File: src/rtl/btn_debounce_events_pkg.sv
// Shared event encoding for the button debounce/event block.
package btn_debounce_events_pkg;

  localparam int unsigned EVT_ID_W = 4;

  typedef enum logic [1:0] {
    EVT_PRESS   = 2'b00,
    EVT_RELEASE = 2'b01,
    EVT_LONG    = 2'b10
  } evt_type_t;

endpackage

File: src/rtl/btn_debounce_events_if.sv
// Event port towards the CPU-side register block (valid/ready plus overflow flag).
interface btn_debounce_events_if;
  import btn_debounce_events_pkg::*;

  logic                evt_valid;
  logic                evt_ready;
  logic [EVT_ID_W-1:0] evt_id;
  evt_type_t           evt_type;
  logic                evt_ovf;
  logic                ovf_clr;

  modport master (
    output evt_valid, evt_id, evt_type, evt_ovf,
    input  evt_ready, ovf_clr
  );

  modport slave (
    input  evt_valid, evt_id, evt_type, evt_ovf,
    output evt_ready, ovf_clr
  );
endinterface

File: src/rtl/btn_debounce_chan.sv
// One button: 2-FF synchroniser, debounce counter, level and edge pulses.
// Optional hold counter for long presses when BTN_LONG_PRESS_EN is defined.
module btn_debounce_chan #(
  parameter int unsigned DEBOUNCE_CYC = 1000000
`ifdef BTN_LONG_PRESS_EN
  , parameter int unsigned LONG_CYC = 50000000
`endif
) (
  input  logic clk,
  input  logic rst,
  input  logic raw,
  output logic level,
  output logic press_pulse,
  output logic release_pulse,
  output logic long_pulse
);
  localparam int unsigned CW = $clog2(DEBOUNCE_CYC);

  logic [1:0]    sync;
  logic [CW-1:0] cnt;

  always_ff @(posedge clk or posedge rst) begin
    if (rst) begin
      sync          <= '0;
      cnt           <= '0;
      level         <= 1'b0;
      press_pulse   <= 1'b0;
      release_pulse <= 1'b0;
    end else begin
      sync          <= {sync[0], raw};
      press_pulse   <= 1'b0;
      release_pulse <= 1'b0;
      if (sync[1] == level) begin
        cnt <= '0;
      end else if (cnt == CW'(DEBOUNCE_CYC - 1)) begin
        level         <= ~level;
        cnt           <= '0;
        press_pulse   <= ~level;
        release_pulse <= level;
      end else begin
        cnt <= cnt + 1'b1;
      end
    end
  end

`ifdef BTN_LONG_PRESS_EN
  localparam int unsigned HW = $clog2(LONG_CYC);

  logic [HW-1:0] hcnt;
  logic          hdone;

  // Counter saturates after firing so a held button reports long only once.
  always_ff @(posedge clk or posedge rst) begin
    if (rst) begin
      hcnt       <= '0;
      hdone      <= 1'b0;
      long_pulse <= 1'b0;
    end else begin
      long_pulse <= 1'b0;
      if (!level) begin
        hcnt  <= '0;
        hdone <= 1'b0;
      end else if (!hdone) begin
        if (hcnt == HW'(LONG_CYC - 1)) begin
          long_pulse <= 1'b1;
          hdone      <= 1'b1;
        end else begin
          hcnt <= hcnt + 1'b1;
        end
      end
    end
  end
`else
  assign long_pulse = 1'b0;
`endif

endmodule

File: src/rtl/btn_debounce_events.sv
// N-button debouncer with press/release(/long) event queueing onto a valid/ready port.
// Long-press events are built only when BTN_LONG_PRESS_EN is defined.
module btn_debounce_events
  import btn_debounce_events_pkg::*;
#(
  parameter int unsigned N_BTN        = 7,
  parameter int unsigned DEBOUNCE_CYC = 1000000,
  parameter int unsigned LONG_CYC     = 50000000
) (
  input  logic                  clk,
  input  logic                  rst,
  input  logic [N_BTN-1:0]      btn_raw,
  output logic [N_BTN-1:0]      btn_level,
  output logic [N_BTN-1:0]      press_pulse,
  output logic [N_BTN-1:0]      release_pulse,
  output logic [N_BTN-1:0]      long_pulse,
  btn_debounce_events_if.master evt
);

  if (N_BTN < 1 || N_BTN > 16) begin : g_bad_n_btn
    $error("N_BTN must be 1..16");
  end
  if (DEBOUNCE_CYC < 2) begin : g_bad_debounce
    $error("DEBOUNCE_CYC must be at least 2");
  end
  if (LONG_CYC < 2) begin : g_bad_long
    $error("LONG_CYC must be at least 2");
  end

  for (genvar g = 0; g < N_BTN; g++) begin : g_chan
    btn_debounce_chan #(
      .DEBOUNCE_CYC(DEBOUNCE_CYC)
`ifdef BTN_LONG_PRESS_EN
      , .LONG_CYC(LONG_CYC)
`endif
    ) u_chan (
      .clk          (clk),
      .rst          (rst),
      .raw          (btn_raw[g]),
      .level        (btn_level[g]),
      .press_pulse  (press_pulse[g]),
      .release_pulse(release_pulse[g]),
      .long_pulse   (long_pulse[g])
    );
  end

  logic [N_BTN-1:0]    press_p, rel_p, long_p;
  logic [N_BTN-1:0]    clr_press, clr_rel, clr_long;
  logic                load, found, ovf_set;
  logic [EVT_ID_W-1:0] sel_id;
  evt_type_t           sel_type;

  // Lowest index wins; within a button press > long > release.
  always_comb begin
    load      = !evt.evt_valid || evt.evt_ready;
    found     = 1'b0;
    sel_id    = '0;
    sel_type  = EVT_PRESS;
    clr_press = '0;
    clr_rel   = '0;
    clr_long  = '0;
    for (int unsigned i = 0; i < N_BTN; i++) begin
      if (!found && (press_p[i] || long_p[i] || rel_p[i])) begin
        found  = 1'b1;
        sel_id = EVT_ID_W'(i);
        if (press_p[i]) begin
          sel_type     = EVT_PRESS;
          clr_press[i] = load;
        end else if (long_p[i]) begin
          sel_type    = EVT_LONG;
          clr_long[i] = load;
        end else begin
          sel_type   = EVT_RELEASE;
          clr_rel[i] = load;
        end
      end
    end
    ovf_set = |((press_pulse & press_p & ~clr_press) |
                (release_pulse & rel_p & ~clr_rel) |
                (long_pulse & long_p & ~clr_long));
  end

  // A new pulse overrides a same-cycle clear of its flag.
  always_ff @(posedge clk or posedge rst) begin
    if (rst) begin
      press_p <= '0;
      rel_p   <= '0;
    end else begin
      press_p <= press_pulse | (press_p & ~clr_press);
      rel_p   <= release_pulse | (rel_p & ~clr_rel);
    end
  end

`ifdef BTN_LONG_PRESS_EN
  always_ff @(posedge clk or posedge rst) begin
    if (rst) long_p <= '0;
    else     long_p <= long_pulse | (long_p & ~clr_long);
  end
`else
  assign long_p = '0;
`endif

  always_ff @(posedge clk or posedge rst) begin
    if (rst) begin
      evt.evt_valid <= 1'b0;
      evt.evt_id    <= '0;
      evt.evt_type  <= EVT_PRESS;
      evt.evt_ovf   <= 1'b0;
    end else begin
      if (load) begin
        evt.evt_valid <= found;
        if (found) begin
          evt.evt_id   <= sel_id;
          evt.evt_type <= sel_type;
        end
      end
      if (ovf_set)          evt.evt_ovf <= 1'b1;
      else if (evt.ovf_clr) evt.evt_ovf <= 1'b0;
    end
  end

endmodule

File: src/flat_wrapper.sv
// flat-port wrapper written by rule: the top's interface ports become plain ports
module btn_debounce_events_flat import btn_debounce_events_pkg::*;
#(
  parameter int unsigned N_BTN        = 7,
  parameter int unsigned DEBOUNCE_CYC = 1000000,
  parameter int unsigned LONG_CYC     = 50000000
)
  (clk, rst, btn_raw, btn_level, press_pulse, release_pulse, long_pulse, evt_evt_valid, evt_evt_id, evt_evt_type, evt_evt_ovf, evt_evt_ready, evt_ovf_clr);
  btn_debounce_events_if evt_i ();
  input  logic clk;
  input  logic rst;
  input  logic [N_BTN-1:0] btn_raw;
  output logic [N_BTN-1:0] btn_level;
  output logic [N_BTN-1:0] press_pulse;
  output logic [N_BTN-1:0] release_pulse;
  output logic [N_BTN-1:0] long_pulse;
  output wire logic [$bits(evt_i.evt_valid)-1:0] evt_evt_valid;
  output wire logic [$bits(evt_i.evt_id)-1:0] evt_evt_id;
  output wire logic [$bits(evt_i.evt_type)-1:0] evt_evt_type;
  output wire logic [$bits(evt_i.evt_ovf)-1:0] evt_evt_ovf;
  input wire logic [$bits(evt_i.evt_ready)-1:0] evt_evt_ready;
  input wire logic [$bits(evt_i.ovf_clr)-1:0] evt_ovf_clr;
  assign evt_evt_valid = evt_i.evt_valid;
  assign evt_evt_id = evt_i.evt_id;
  assign evt_evt_type = evt_i.evt_type;
  assign evt_evt_ovf = evt_i.evt_ovf;
  assign evt_i.evt_ready = evt_evt_ready;
  assign evt_i.ovf_clr = evt_ovf_clr;
  btn_debounce_events #(.N_BTN(N_BTN), .DEBOUNCE_CYC(DEBOUNCE_CYC), .LONG_CYC(LONG_CYC)) u_core (.clk(clk), .rst(rst), .btn_raw(btn_raw), .btn_level(btn_level), .press_pulse(press_pulse), .release_pulse(release_pulse), .long_pulse(long_pulse), .evt(evt_i));
endmodule
File: config.mk
export PLATFORM = ihp-sg13g2
export DESIGN_NAME = btn_debounce_events_flat
export DESIGN_NICKNAME = d
export VERILOG_FILES = /design/src/rtl/btn_debounce_events_pkg.sv /design/src/rtl/btn_debounce_events_if.sv /design/src/rtl/btn_debounce_chan.sv /design/src/rtl/btn_debounce_events.sv /design/src/flat_wrapper.sv
export SDC_FILE = /design/constraint.sdc
export NUM_CORES = 1
export LEC_CHECK = 0
export ABC_AREA = 1
export BUFFER_PORTS_ARGS = -buffer_cell sg13g2_buf_2
export CAP_MARGIN = 20
export CORE_ASPECT_RATIO = 0.6
export CORE_MARGIN = 20
export CORE_UTILIZATION = 61
export CTS_BUF_LIST = sg13g2_buf_4 sg13g2_buf_8
export DETAILED_ROUTE_END_ITERATION = 8
export PLACE_DENSITY_LB_ADDON = 0.25
export SLEW_MARGIN = 10
export SYNTH_ARGS = -nofsm -noshare
export SYNTH_HDL_FRONTEND = slang
export SYNTH_SLANG_ARGS = --single-unit
File: constraint.sdc
create_clock -name clk -period 4.9 [get_ports clk]
set_input_delay 0.245 -clock clk [delete_from_list [all_inputs] [get_ports clk]]
set_output_delay 0.245 -clock clk [all_outputs]
set_load 0.05 [all_outputs]
==> impl_metrics.tcl, run 1 <==
set metrics [dict create \
    status "finished, violations left" \
    violations "max-fanout violations" \
    grt_max_degree 17 \
    wl_per_cell_um 21.64 \
    antenna_found_initial 0 \
    fillerInstances 1156 \
    layout_setup_ws_ps 2985 \
    firstDrtPassIters 4 \
    place_area_sq_um 16390 \
    place.port_buffers 37 \
    cts_tree "done" \
    synth_top_flop_cell "dfrbpq_1" \
    critPathKind "reg -> reg" \
    drive_above_1_share 0.1353 \
    synth-compound-area-share 0.02873 \
    cts_sinks 195 \
    dp_hpwl_um 17550 \
    diodes 0 \
    setup_viol 0 \
    clkTransAtPathRegs_ps 30 \
    yosysTopAreaCellShare 0.5980 \
    finalSetupTns_ps 0 \
    clk_latency_ps 300 \
    grt_setup_unrepaired "false" \
    drc_errors 0 \
    final_area_sq_um 17630 \
    dieHeight_um 165.4 \
    crit_cells 11 \
    drv_fanout 1 \
    grt_overflow 0 \
    power_leakage_nw 571.3 \
    syn-cell-area_sq_um 15970 \
    routed_via_density 5.999 \
    finClkSkew_ps 8.103 \
    cts_resized 0 \
    core.rowCount 32 \
    dieWidth_um 248.9 \
    end_kind "register" \
    first_iter_violations 203 \
    die-area_sq_um 41160 \
    synth_comb_area_leader "simple AND/OR/NAND/NOR gates" \
    drv_cap 0 \
    slowest_stage "nand4_1" \
    hold_ws_ps 39.89 \
    cpLargestDelayFamily "simple AND/OR/NAND/NOR gates" \
    grt_usage 0.07817 \
    final_cells 1072 \
    cts-root-buf "buf_8" \
    reg2reg_depth 11 \
    max_stage_delay_ps 230 \
    ys_warn_count 1 \
    synth_seq_area_share 0.5980 \
    cp-start-kind "register" \
    netlist_top_cells_count "dfrbpq_1, nor2_1, inv_1" \
    syn_avg_cell_area_sq_um 16.50 \
    cts_buffer_depth 3 \
    place_congestion 0.4691 \
    ios 47 \
    pre_cts_slack_ps 3036 \
    start_util 0.6339 \
    worst_pin_slew_ps 344.6 \
    hold_path.class "in -> reg" \
    synth-simple-area-share 0.2984 \
    final_util 0.6995 \
    synth-xor-area-share 0.006361 \
    synth_top_area_cell "dfrbpq_1" \
    htree_levels 5 \
    fin_crit_ps 1915 \
    dp.cells 1016 \
    slew_headroom 0.8626 \
    grt_pass1_vias 6882 \
    p_total_mw 3.469 \
    startpoint "u_core.g_chan[3].u_chan.cnt[0]" \
    synthCells 968 \
    grt_pass1_wl_um 38930 \
    syn2layout_area_growth_pct 10.35 \
    final-hold-violation-count 0 \
    yosysUniqueCellTypes 28 \
    r2r_setup_slack_ps 2980 \
    wl_um 23200 \
    endpoint "u_core.g_chan[3].u_chan.cnt[19]" \
    antenna_left 0 \
    muxShareOfSynthArea 0.001136 \
    synth_seq_cells 195 \
    yosysMostFrequentCell "dfrbpq_1" \
    max_freq_ghz 0.5221 \
    nNetsFinal 1082 \
    worstPathArrival_ps 2100 \
    tap_cells 0 \
    power_density_nw_per_um2 196.8 \
    vdd_drop_max_uv 6717 \
    crit_top_cell "nor3_2" \
    via_count 6431 \
    r2r_start "u_core.g_chan[3].u_chan.cnt[0]" \
    required_ps 5080 \
    slew_violations 0 \
    cts_setup_buffers 0 \
    period_share 0.3909 \
    crit_fanout 4 \
    crit_path_cell_trace "nand2_2 > nor3_2 > nand4_1 > nor3_2 > nand3_1 > nor3_2 > nand3_1 > nor3_2 > nand2_2 > nand2b_2 > nor2b_2" \
    r2r_end "u_core.g_chan[3].u_chan.cnt[19]" \
    crit_buf_inv 0 \
    core_sq_um 25200 \
    synth.area.top_cells "dfrbpq_1, nor2_1, nor3_1" \
    cts_buffers 49 \
]
cells by family after synthesis:
family,after synthesis
DFF,195
buffers and inverters,184
xor gates and xnor gates,7
AOI/OAI and AO/OA,47
other,1
and+or+nand+nor,533
muxes,1
cell type report:
class / count / area (sq um) / share of cell area
inverter: 147 / 800.2 / 0.04539
sequential: 195 / 9553 / 0.5419
timing repair buffer: 81 / 691.3 / 0.03922
tie: 9 / 65.32 / 0.003706
clock inverter: 3 / 16.33 / 0.0009264
clock buffer: 49 / 1156 / 0.06557
multi-input combinational: 588 / 5345 / 0.3032
worst register-to-register path: stages (launching register included):
cell and delay (ps):
dfrbpq_1 210, nand2_2 80, nor3_2 150, nand4_1 230, nor3_2 180, nand3_1 180, nor3_2 170, nand3_1 210
nor3_2 180, nand2_2 90, nand2b_2 40, nor2b_2 90
sequential cells by signal, summed over array words and instances (netlist names):
name                                cells
u_core.g_chan.u_chan.level              7
u_core.rel_p                            7
u_core.evt.evt_ovf                      1
u_core.evt.evt_type                     1
u_core.evt.evt_id                       3
u_core.evt.evt_valid                    1
u_core.press_p                          7
u_core.g_chan.u_chan.press_pulse        7
u_core.g_chan.u_chan.cnt              140
u_core.g_chan.u_chan.release_pulse      7
u_core.g_chan.u_chan.sync              14
cell usage in the layout (no fill, tap or decap), types with 4 or more instances in the layout:
master	instances
dfrbpq_1	195
nor2_1	189
inv_1	150
nor3_1	119
nand2_1	66
buf_8	49
buf_1	40
buf_2	37
nor3_2	29
nand3_1	26
o21ai_1	20
nor4_1	19
nand4_1	17
a21oi_1	16
nand2_2	15
nor2b_1	10
nor2b_2	9
tielo	9
nand2b_1	8
xnor2_1	7
and2_1	7
and3_1	7
a21o_1	5
a22oi_1	5
dlygate4sd3_1	4
worst min-delay path by stage:
stage	cells past startpoint	from	to	slack (ps)
2_1_floorplan	0	u_core.g_chan[0].u_chan.sync[0]	u_core.g_chan[0].u_chan.sync[1]	180
4_1_cts	1	btn_raw[5]	u_core.g_chan[5].u_chan.sync[0]	8
6_report	1	btn_raw[1]	u_core.g_chan[1].u_chan.sync[0]	40
3_5_place_dp	0	u_core.g_chan[1].u_chan.sync[0]	u_core.g_chan[1].u_chan.sync[1]	190
5_1_grt	1	btn_raw[2]	u_core.g_chan[2].u_chan.sync[0]	10
3_3_place_gp	0	u_core.g_chan[4].u_chan.sync[0]	u_core.g_chan[4].u_chan.sync[1]	190
power by group:
group | switching, mW | internal [mW]
Sequential | 0.0120 | 2.19
Combinational | 0.0810 | 0.0273
Clock | 0.427 | 0.734
routing by layer:
metal	part of all wire	GRT usage	wire, um	vias to the layer above
Metal5	0	0	0	-
Metal3	0.48	0.1348	11070	62
Metal2	0.51	0.1837	11870	2905
Metal1	-	-	-	3464
Metal4	0.011	0	252	0
repair_timing:
item / 4_1_cts / 5_1_grt
setup endpoints to repair: 0 / 0
hold buffers: 0 / 4
endpoints found under the hold margin: 0 / 4
No activity file was read; power rests on OpenSTA's default activity.
==> run 2: changes to the inputs <==
==> constraint.sdc (replaced) <==
create_clock -name clk -period 1.89 [get_ports clk]
set_input_delay 0.0945 -clock clk [delete_from_list [all_inputs] [get_ports clk]]
set_output_delay 0.0945 -clock clk [all_outputs]
set_load 0.05 [all_outputs]
==> run 2 against run 1 <==
  * The run ends with max-fanout violations, negative setup slack unresolved
  * Hold slack lost 13 ps
  * Utilization grew 2.6 points
  * Cell count grew 7.6%
  * Design area grew 3.7%
  * Setup slack lost 3100 ps
  * Maximum frequency shrank 2.1%
  * Via count grew 6.0%
  * Combinational power grew to 2.7 times the previous value
  * Flip-flop and latch count is the same
  * Critical path depth grew 12
  * Sequential share of layout area shrank 1.9 points
  * Global-route usage shrank 0.18 points
  * Critical path type unchanged
  * Largest cell class unchanged
==> impl_metrics.tcl, run 2 (synthesis gave the netlist of run 1 again) <==
set metrics [dict create \
    dp.cells 1019 \
    r2r_setup_slack_ps -70 \
    layout.area.seq_sq_um 9564 \
    final_area_sq_um 18280 \
    place_congestion 0.4695 \
    wl_metal2_um 13280 \
    largest_reg_flops 140 \
    dr_wl_metal3_um 11030 \
    r2r_end "u_core.g_chan[3].u_chan.cnt[2]" \
    slew_violations 0 \
    max_stage_delay_ps 200 \
    worst_pin_slew_ps 336.2 \
    grt_overflow 0 \
    wl_um 25080 \
    violations "max-fanout violations, negative setup slack" \
    cts_buffer_depth 3 \
    cp-start-kind "register" \
    htree_levels 5 \
    core.rowCount 32 \
    antenna_found_initial 0 \
    clk_latency_ps 300 \
    hold_path.class "in -> async" \
    end_kind "register" \
    slew_headroom 0.8659 \
    start_util 0.6339 \
    dieHeight_um 165.4 \
    required_ps 2050 \
    period_share 1.035 \
    core_sq_um 25200 \
    antenna_left 0 \
    via_count 6819 \
    grt_pass1_vias 6538 \
    first_iter_violations 378 \
    nNetsFinal 1164 \
    critPathKind "reg -> reg" \
    drv_fanout 1 \
    grt_pass1_wl_um 38080 \
    cts_tree "done" \
    die-area_sq_um 41160 \
    ios 47 \
    reg2reg_depth 23 \
    wl_per_cell_um 21.73 \
    final-hold-violation-count 0 \
    fin_crit_ps 1956 \
    drv_cap 0 \
    syn2layout_area_growth_pct 14.44 \
    crit_fanout 3 \
    drc_errors 0 \
    worstPathArrival_ps 2110 \
    cts-root-buf "buf_8" \
    cts_buffers 49 \
    grt_setup_unrepaired "true" \
    layout_setup_ws_ps -65.80 \
    pre_cts_slack_ps 29.60 \
    place_area_sq_um 16420 \
    r2r_start "u_core.g_chan[3].u_chan.cnt[0]" \
    firstDrtPassIters 4 \
    setup_viol 3 \
    mostFrequentLayoutCells "nor2_1, dfrbpq_1, inv_1, nor3_1, buf_1" \
    diodes 0 \
    cts_sinks 195 \
    crit_top_cell "buf_1" \
    slowest_stage "dfrbpq_2" \
    finClkSkew_ps 7.312 \
    p_total_mw 9.025 \
    routed_via_density 5.909 \
    place.port_buffers 37 \
    regMostFlops "u_core.g_chan.u_chan.cnt" \
    dp_hpwl_um 17310 \
    largestRegisters "u_core.g_chan.u_chan.cnt x140, u_core.g_chan.u_chan.sync x14" \
    crit_path_cell_trace "nand2_2 > buf_1 > buf_1 > buf_1 > buf_1 > buf_1 > buf_1 > buf_1 > buf_1 > buf_1 > buf_1 > buf_1 > buf_1 > buf_1 > buf_1 > buf_1 > buf_1 > buf_1 > buf_1 > buf_1 > inv_1 > nor2_1 > nor3_1" \
    multi_input_area_sq_um 5349 \
    final_cells 1154 \
    grt_max_degree 17 \
    tap_cells 0 \
    finalSetupTns_ps -118.2 \
    metal4WireLength_um 766 \
    status "finished, violations left" \
    fillerInstances 1083 \
    max_freq_ghz 0.5113 \
    clkTransAtPathRegs_ps 30 \
    dieWidth_um 248.9 \
    power_density_nw_per_um2 493.7 \
    vdd_drop_max_uv 6859 \
    drive_above_1_share 0.1378 \
    power_leakage_nw 541.5 \
    grt_usage 0.07641 \
]
==> run 2: cell count changes in the layout (fill, tap and decap cells not counted), sizes merged <==
cell,previous run,this run
dlygate4sd3,4,7
buf,126,205
==> run 2: worst max path at each step <==
| stage | start | end | slack, ps |
|---|---|---|---|
| 6_report | u_core.g_chan[3].u_chan.cnt[0] | u_core.g_chan[3].u_chan.cnt[2] | -70 |
| 5_1_grt | u_core.g_chan[3].u_chan.cnt[0] | u_core.g_chan[3].u_chan.cnt[2] | -180 |
| 4_1_cts | u_core.g_chan[1].u_chan.cnt[0] | u_core.g_chan[1].u_chan.cnt[19] | 20 |
| 3_5_place_dp | u_core.g_chan[1].u_chan.cnt[0] | u_core.g_chan[1].u_chan.cnt[19] | 30 |
| 3_3_place_gp | u_core.g_chan[0].u_chan.cnt[0] | u_core.g_chan[0].u_chan.cnt[19] | 140 |
| 2_1_floorplan | u_core.g_chan[0].u_chan.cnt[0] | u_core.g_chan[0].u_chan.cnt[19] | 330 |
==> run 2: routing by layer <==
layer,vias to the layer above,global-route usage,part of all wire
Metal1,3637,-,-
Metal2,3036,0.1842,0.53
Metal3,146,0.1283,0.44
Metal4,0,0,0.031
Metal5,-,0,0
==> run 2: critical path, delay by kind of cell, from the launching register on <==
family / cells / cell delay [ps]
buffers and inverters: 20 / 1430
DFF: 1 / 200
and+or+nand+nor: 3 / 200
==> run 2: cell type report <==
cell class,instances,share of cell area
Clock inverter,3,0.0008933
Sequential cell,195,0.5232
Clock buffer,49,0.06323
Timing Repair Buffer,163,0.07246
Multi-Input combinational cell,588,0.2926
Tie cell,9,0.003573
Inverter,147,0.04407
==> run 2: repair_timing <==
item / 4_1_cts / 5_1_grt
setup endpoints to repair: 0 / 24
endpoints found under the hold margin: 7 / 0
hold buffers: 7 / 0
gates resized for setup: 0 / 7
setup buffers: 0 / 76
==> run 2: power by group <==
group	switching, mW	total [mW]	internal (mW)
registers	0.0321	5.71	5.67
logic	0.213	0.295	0.0823
clock network	1.12	3.02	1.90
total	1.37	9.02	7.66
==> run 2: through the flow <==
stage | hold WS [ps] | util
after floorplan | 126.7 | -
after global placement | 184.3 | 0.6517
after detailed placement | 184.2 | 0.6517
after CTS | 10.19 | 0.7028
after global routing | 10.92 | 0.7254
final | 27.36 | 0.7254
==> run 3: changes to the inputs <==
--- a/config.mk
+++ b/config.mk
@@ -10,7 +10,7 @@
 export CAP_MARGIN = 20
 export CORE_ASPECT_RATIO = 0.6
 export CORE_MARGIN = 20
-export CORE_UTILIZATION = 61
+export CORE_UTILIZATION = 40
 export CTS_BUF_LIST = sg13g2_buf_4 sg13g2_buf_8
 export DETAILED_ROUTE_END_ITERATION = 8
 export PLACE_DENSITY_LB_ADDON = 0.25
==> run 3 against run 2 <==
  * The flow finishes with violations (max-fanout violations)
  * Clock skew rose by 1.7 ps
  * Cell count is 2.4% lower
  * Hold slack improved by 76 ps
  * First-iteration DRC count is 51% lower
  * Global-route usage fell by 2.3 points
  * Die area grew 41%
  * Count of clock-buffer cells in the layout stayed put
  * Flip-flop and latch count did not move
  * Sequential share of layout area up 0.50 points
==> impl_metrics.tcl, run 3 (synthesis gave the netlist of run 1 again) <==
set metrics [dict create \
    cts_buffers 49 \
    antenna_left 0 \
    r2r_end "u_core.g_chan[2].u_chan.cnt[19]" \
    required_ps 2070 \
    period_share 0.9932 \
    grt_setup_unrepaired "true" \
    drv_fanout 1 \
    worst_pin_slew_ps 342.1 \
    vdd_drop_max_uv 6044 \
    clk_latency_ps 310 \
    grt_pass1_wl_um 37880 \
    slew_violations 0 \
    cts_tree "done" \
    hold_path.class "in -> async" \
    cts_buffer_depth 3 \
    r2r_start "u_core.g_chan[2].u_chan.cnt[0]" \
    r2r_setup_slack_ps 10 \
    setup_viol 0 \
    status "finished, violations left" \
    finClkSkew_ps 8.999 \
    layout.area.seq_sq_um 9562 \
    via_count 6512 \
    htree_levels 5 \
    die-area_sq_um 58050 \
    ios 47 \
    cts-root-buf "buf_8" \
    drv_cap 0 \
    cp-start-kind "register" \
    mostFrequentLayoutCells "dfrbpq_1, nor2_1, inv_1, nor3_1, buf_1" \
    violations "max-fanout violations" \
    start_util 0.4099 \
    wl_um 24060 \
    layout_commonest_cell "dfrbpq_1" \
    power_density_nw_per_um2 499.2 \
    drive_above_1_share 0.1421 \
    dp_hpwl_um 17710 \
    fillerInstances 2282 \
    worstPathArrival_ps 2060 \
    tap_cells 0 \
    multi_input_area_sq_um 5345 \
    drc_errors 0 \
    diodes 0 \
    place.port_buffers 37 \
    dp.cells 1024 \
    wl_per_cell_um 21.37 \
    end_kind "register" \
    fin_crit_ps 1877 \
    hold_ws_ps 103.1 \
    antenna_found_initial 0 \
    largestRegisters "u_core.g_chan.u_chan.cnt x140, u_core.g_chan.u_chan.sync x14" \
    dieWidth_um 298.0 \
    critPathKind "reg -> reg" \
    grt_usage 0.05347 \
    crit_fanout 4 \
    place_congestion 0.4867 \
    final_cells 1126 \
    core_sq_um 38970 \
    syn2layout_area_growth_pct 13.32 \
    largest_reg_flops 140 \
    clkTransAtPathRegs_ps 30 \
    core.rowCount 40 \
    slew_headroom 0.8636 \
    nNetsFinal 1136 \
    finalSetupTns_ps 0 \
    final_util 0.4645 \
    grt_pass1_vias 6656 \
    firstDrtPassIters 4 \
    dieHeight_um 194.8 \
    first_iter_violations 185 \
    regMostFlops "u_core.g_chan.u_chan.cnt" \
    power_leakage_nw 1391 \
    grt_overflow 0 \
    max_freq_ghz 0.5327 \
    grt_max_degree 17 \
    final-hold-violation-count 0 \
    reg2reg_depth 11 \
    routed_via_density 5.783 \
    cts_sinks 195 \
]
==> run 3: worst max path at each step <==
| stage | slack (ps) | startpoint | to | depth (start not counted) |
|---|---|---|---|---|
| after floorplan | 330 | u_core.g_chan[0].u_chan.cnt[0] | u_core.g_chan[0].u_chan.cnt[19] | 11 |
| after global placement | 60 | u_core.g_chan[3].u_chan.cnt[0] | u_core.g_chan[3].u_chan.cnt[19] | 11 |
| after detailed placement | 20 | u_core.g_chan[3].u_chan.cnt[0] | u_core.g_chan[3].u_chan.cnt[19] | 11 |
| after CTS | 4 | u_core.g_chan[3].u_chan.cnt[0] | u_core.g_chan[3].u_chan.cnt[19] | 11 |
| after global routing | -100 | u_core.g_chan[2].u_chan.cnt[0] | u_core.g_chan[2].u_chan.cnt[19] | 11 |
| final | 10 | u_core.g_chan[2].u_chan.cnt[0] | u_core.g_chan[2].u_chan.cnt[19] | 11 |
==> run 3: per-stage QoR <==
step / cell area, sq um / setup slack, ps / power (mW)
floorplan: 16040 / 334.2 / 5.935
global placement: 16470 / 64.60 / 6.038
detailed placement: 16470 / 17.74 / 6.038
CTS: 17760 / 3.892 / 9.105
global route: 18100 / -95.63 / 9.300
finish: 18100 / 12.77 / 9.037
==> run 3: layer usage <==
metal / routed length, um / vias up / track usage / share of wire
Metal5: 0 / - / 0 / 0
Metal4: 244 / 0 / 0 / 0.010
Metal3: 12710 / 42 / 0.1076 / 0.53
Metal2: 11110 / 2904 / 0.1054 / 0.46
Metal1: - / 3566 / - / -
==> run 3: timing repair <==
| action | 4_1_cts | 5_1_grt |
|---|---|---|
| hold buffers | 7 | 0 |
| endpoints found under the setup margin | 0 | 26 |
| resized for setup | 0 | 6 |
| hold endpoints to repair | 7 | 0 |
| setup buffers | 0 | 43 |
==> run 3: power breakdown <==
part / switching (mW) / internal [mW]
Sequential: 0.0347 / 5.67
Clock: 1.14 / 1.90
Combinational: 0.206 / 0.0783
==> run 3: final cells by class <==
type | instances | share of cell area
Sequential cell | 195 | 0.5282
Timing Repair Buffer | 135 | 0.06365
Clock inverter | 3 | 0.0009021
Inverter | 147 | 0.04450
Tie cell | 9 | 0.003608
Multi-Input combinational cell | 588 | 0.2953
Clock buffer | 49 | 0.06385
==> run 3: critical path, cell delays in order (launching register included) <==
cell and delay, ps:
dfrbpq_2 190, nand2_2 60, nor3_2 120, nand4_1 240
nor3_2 210, nand3_1 190, nor3_2 140, nand3_1 190
nor3_2 200, nand2_2 90, nand2b_1 40, nor2b_2 90
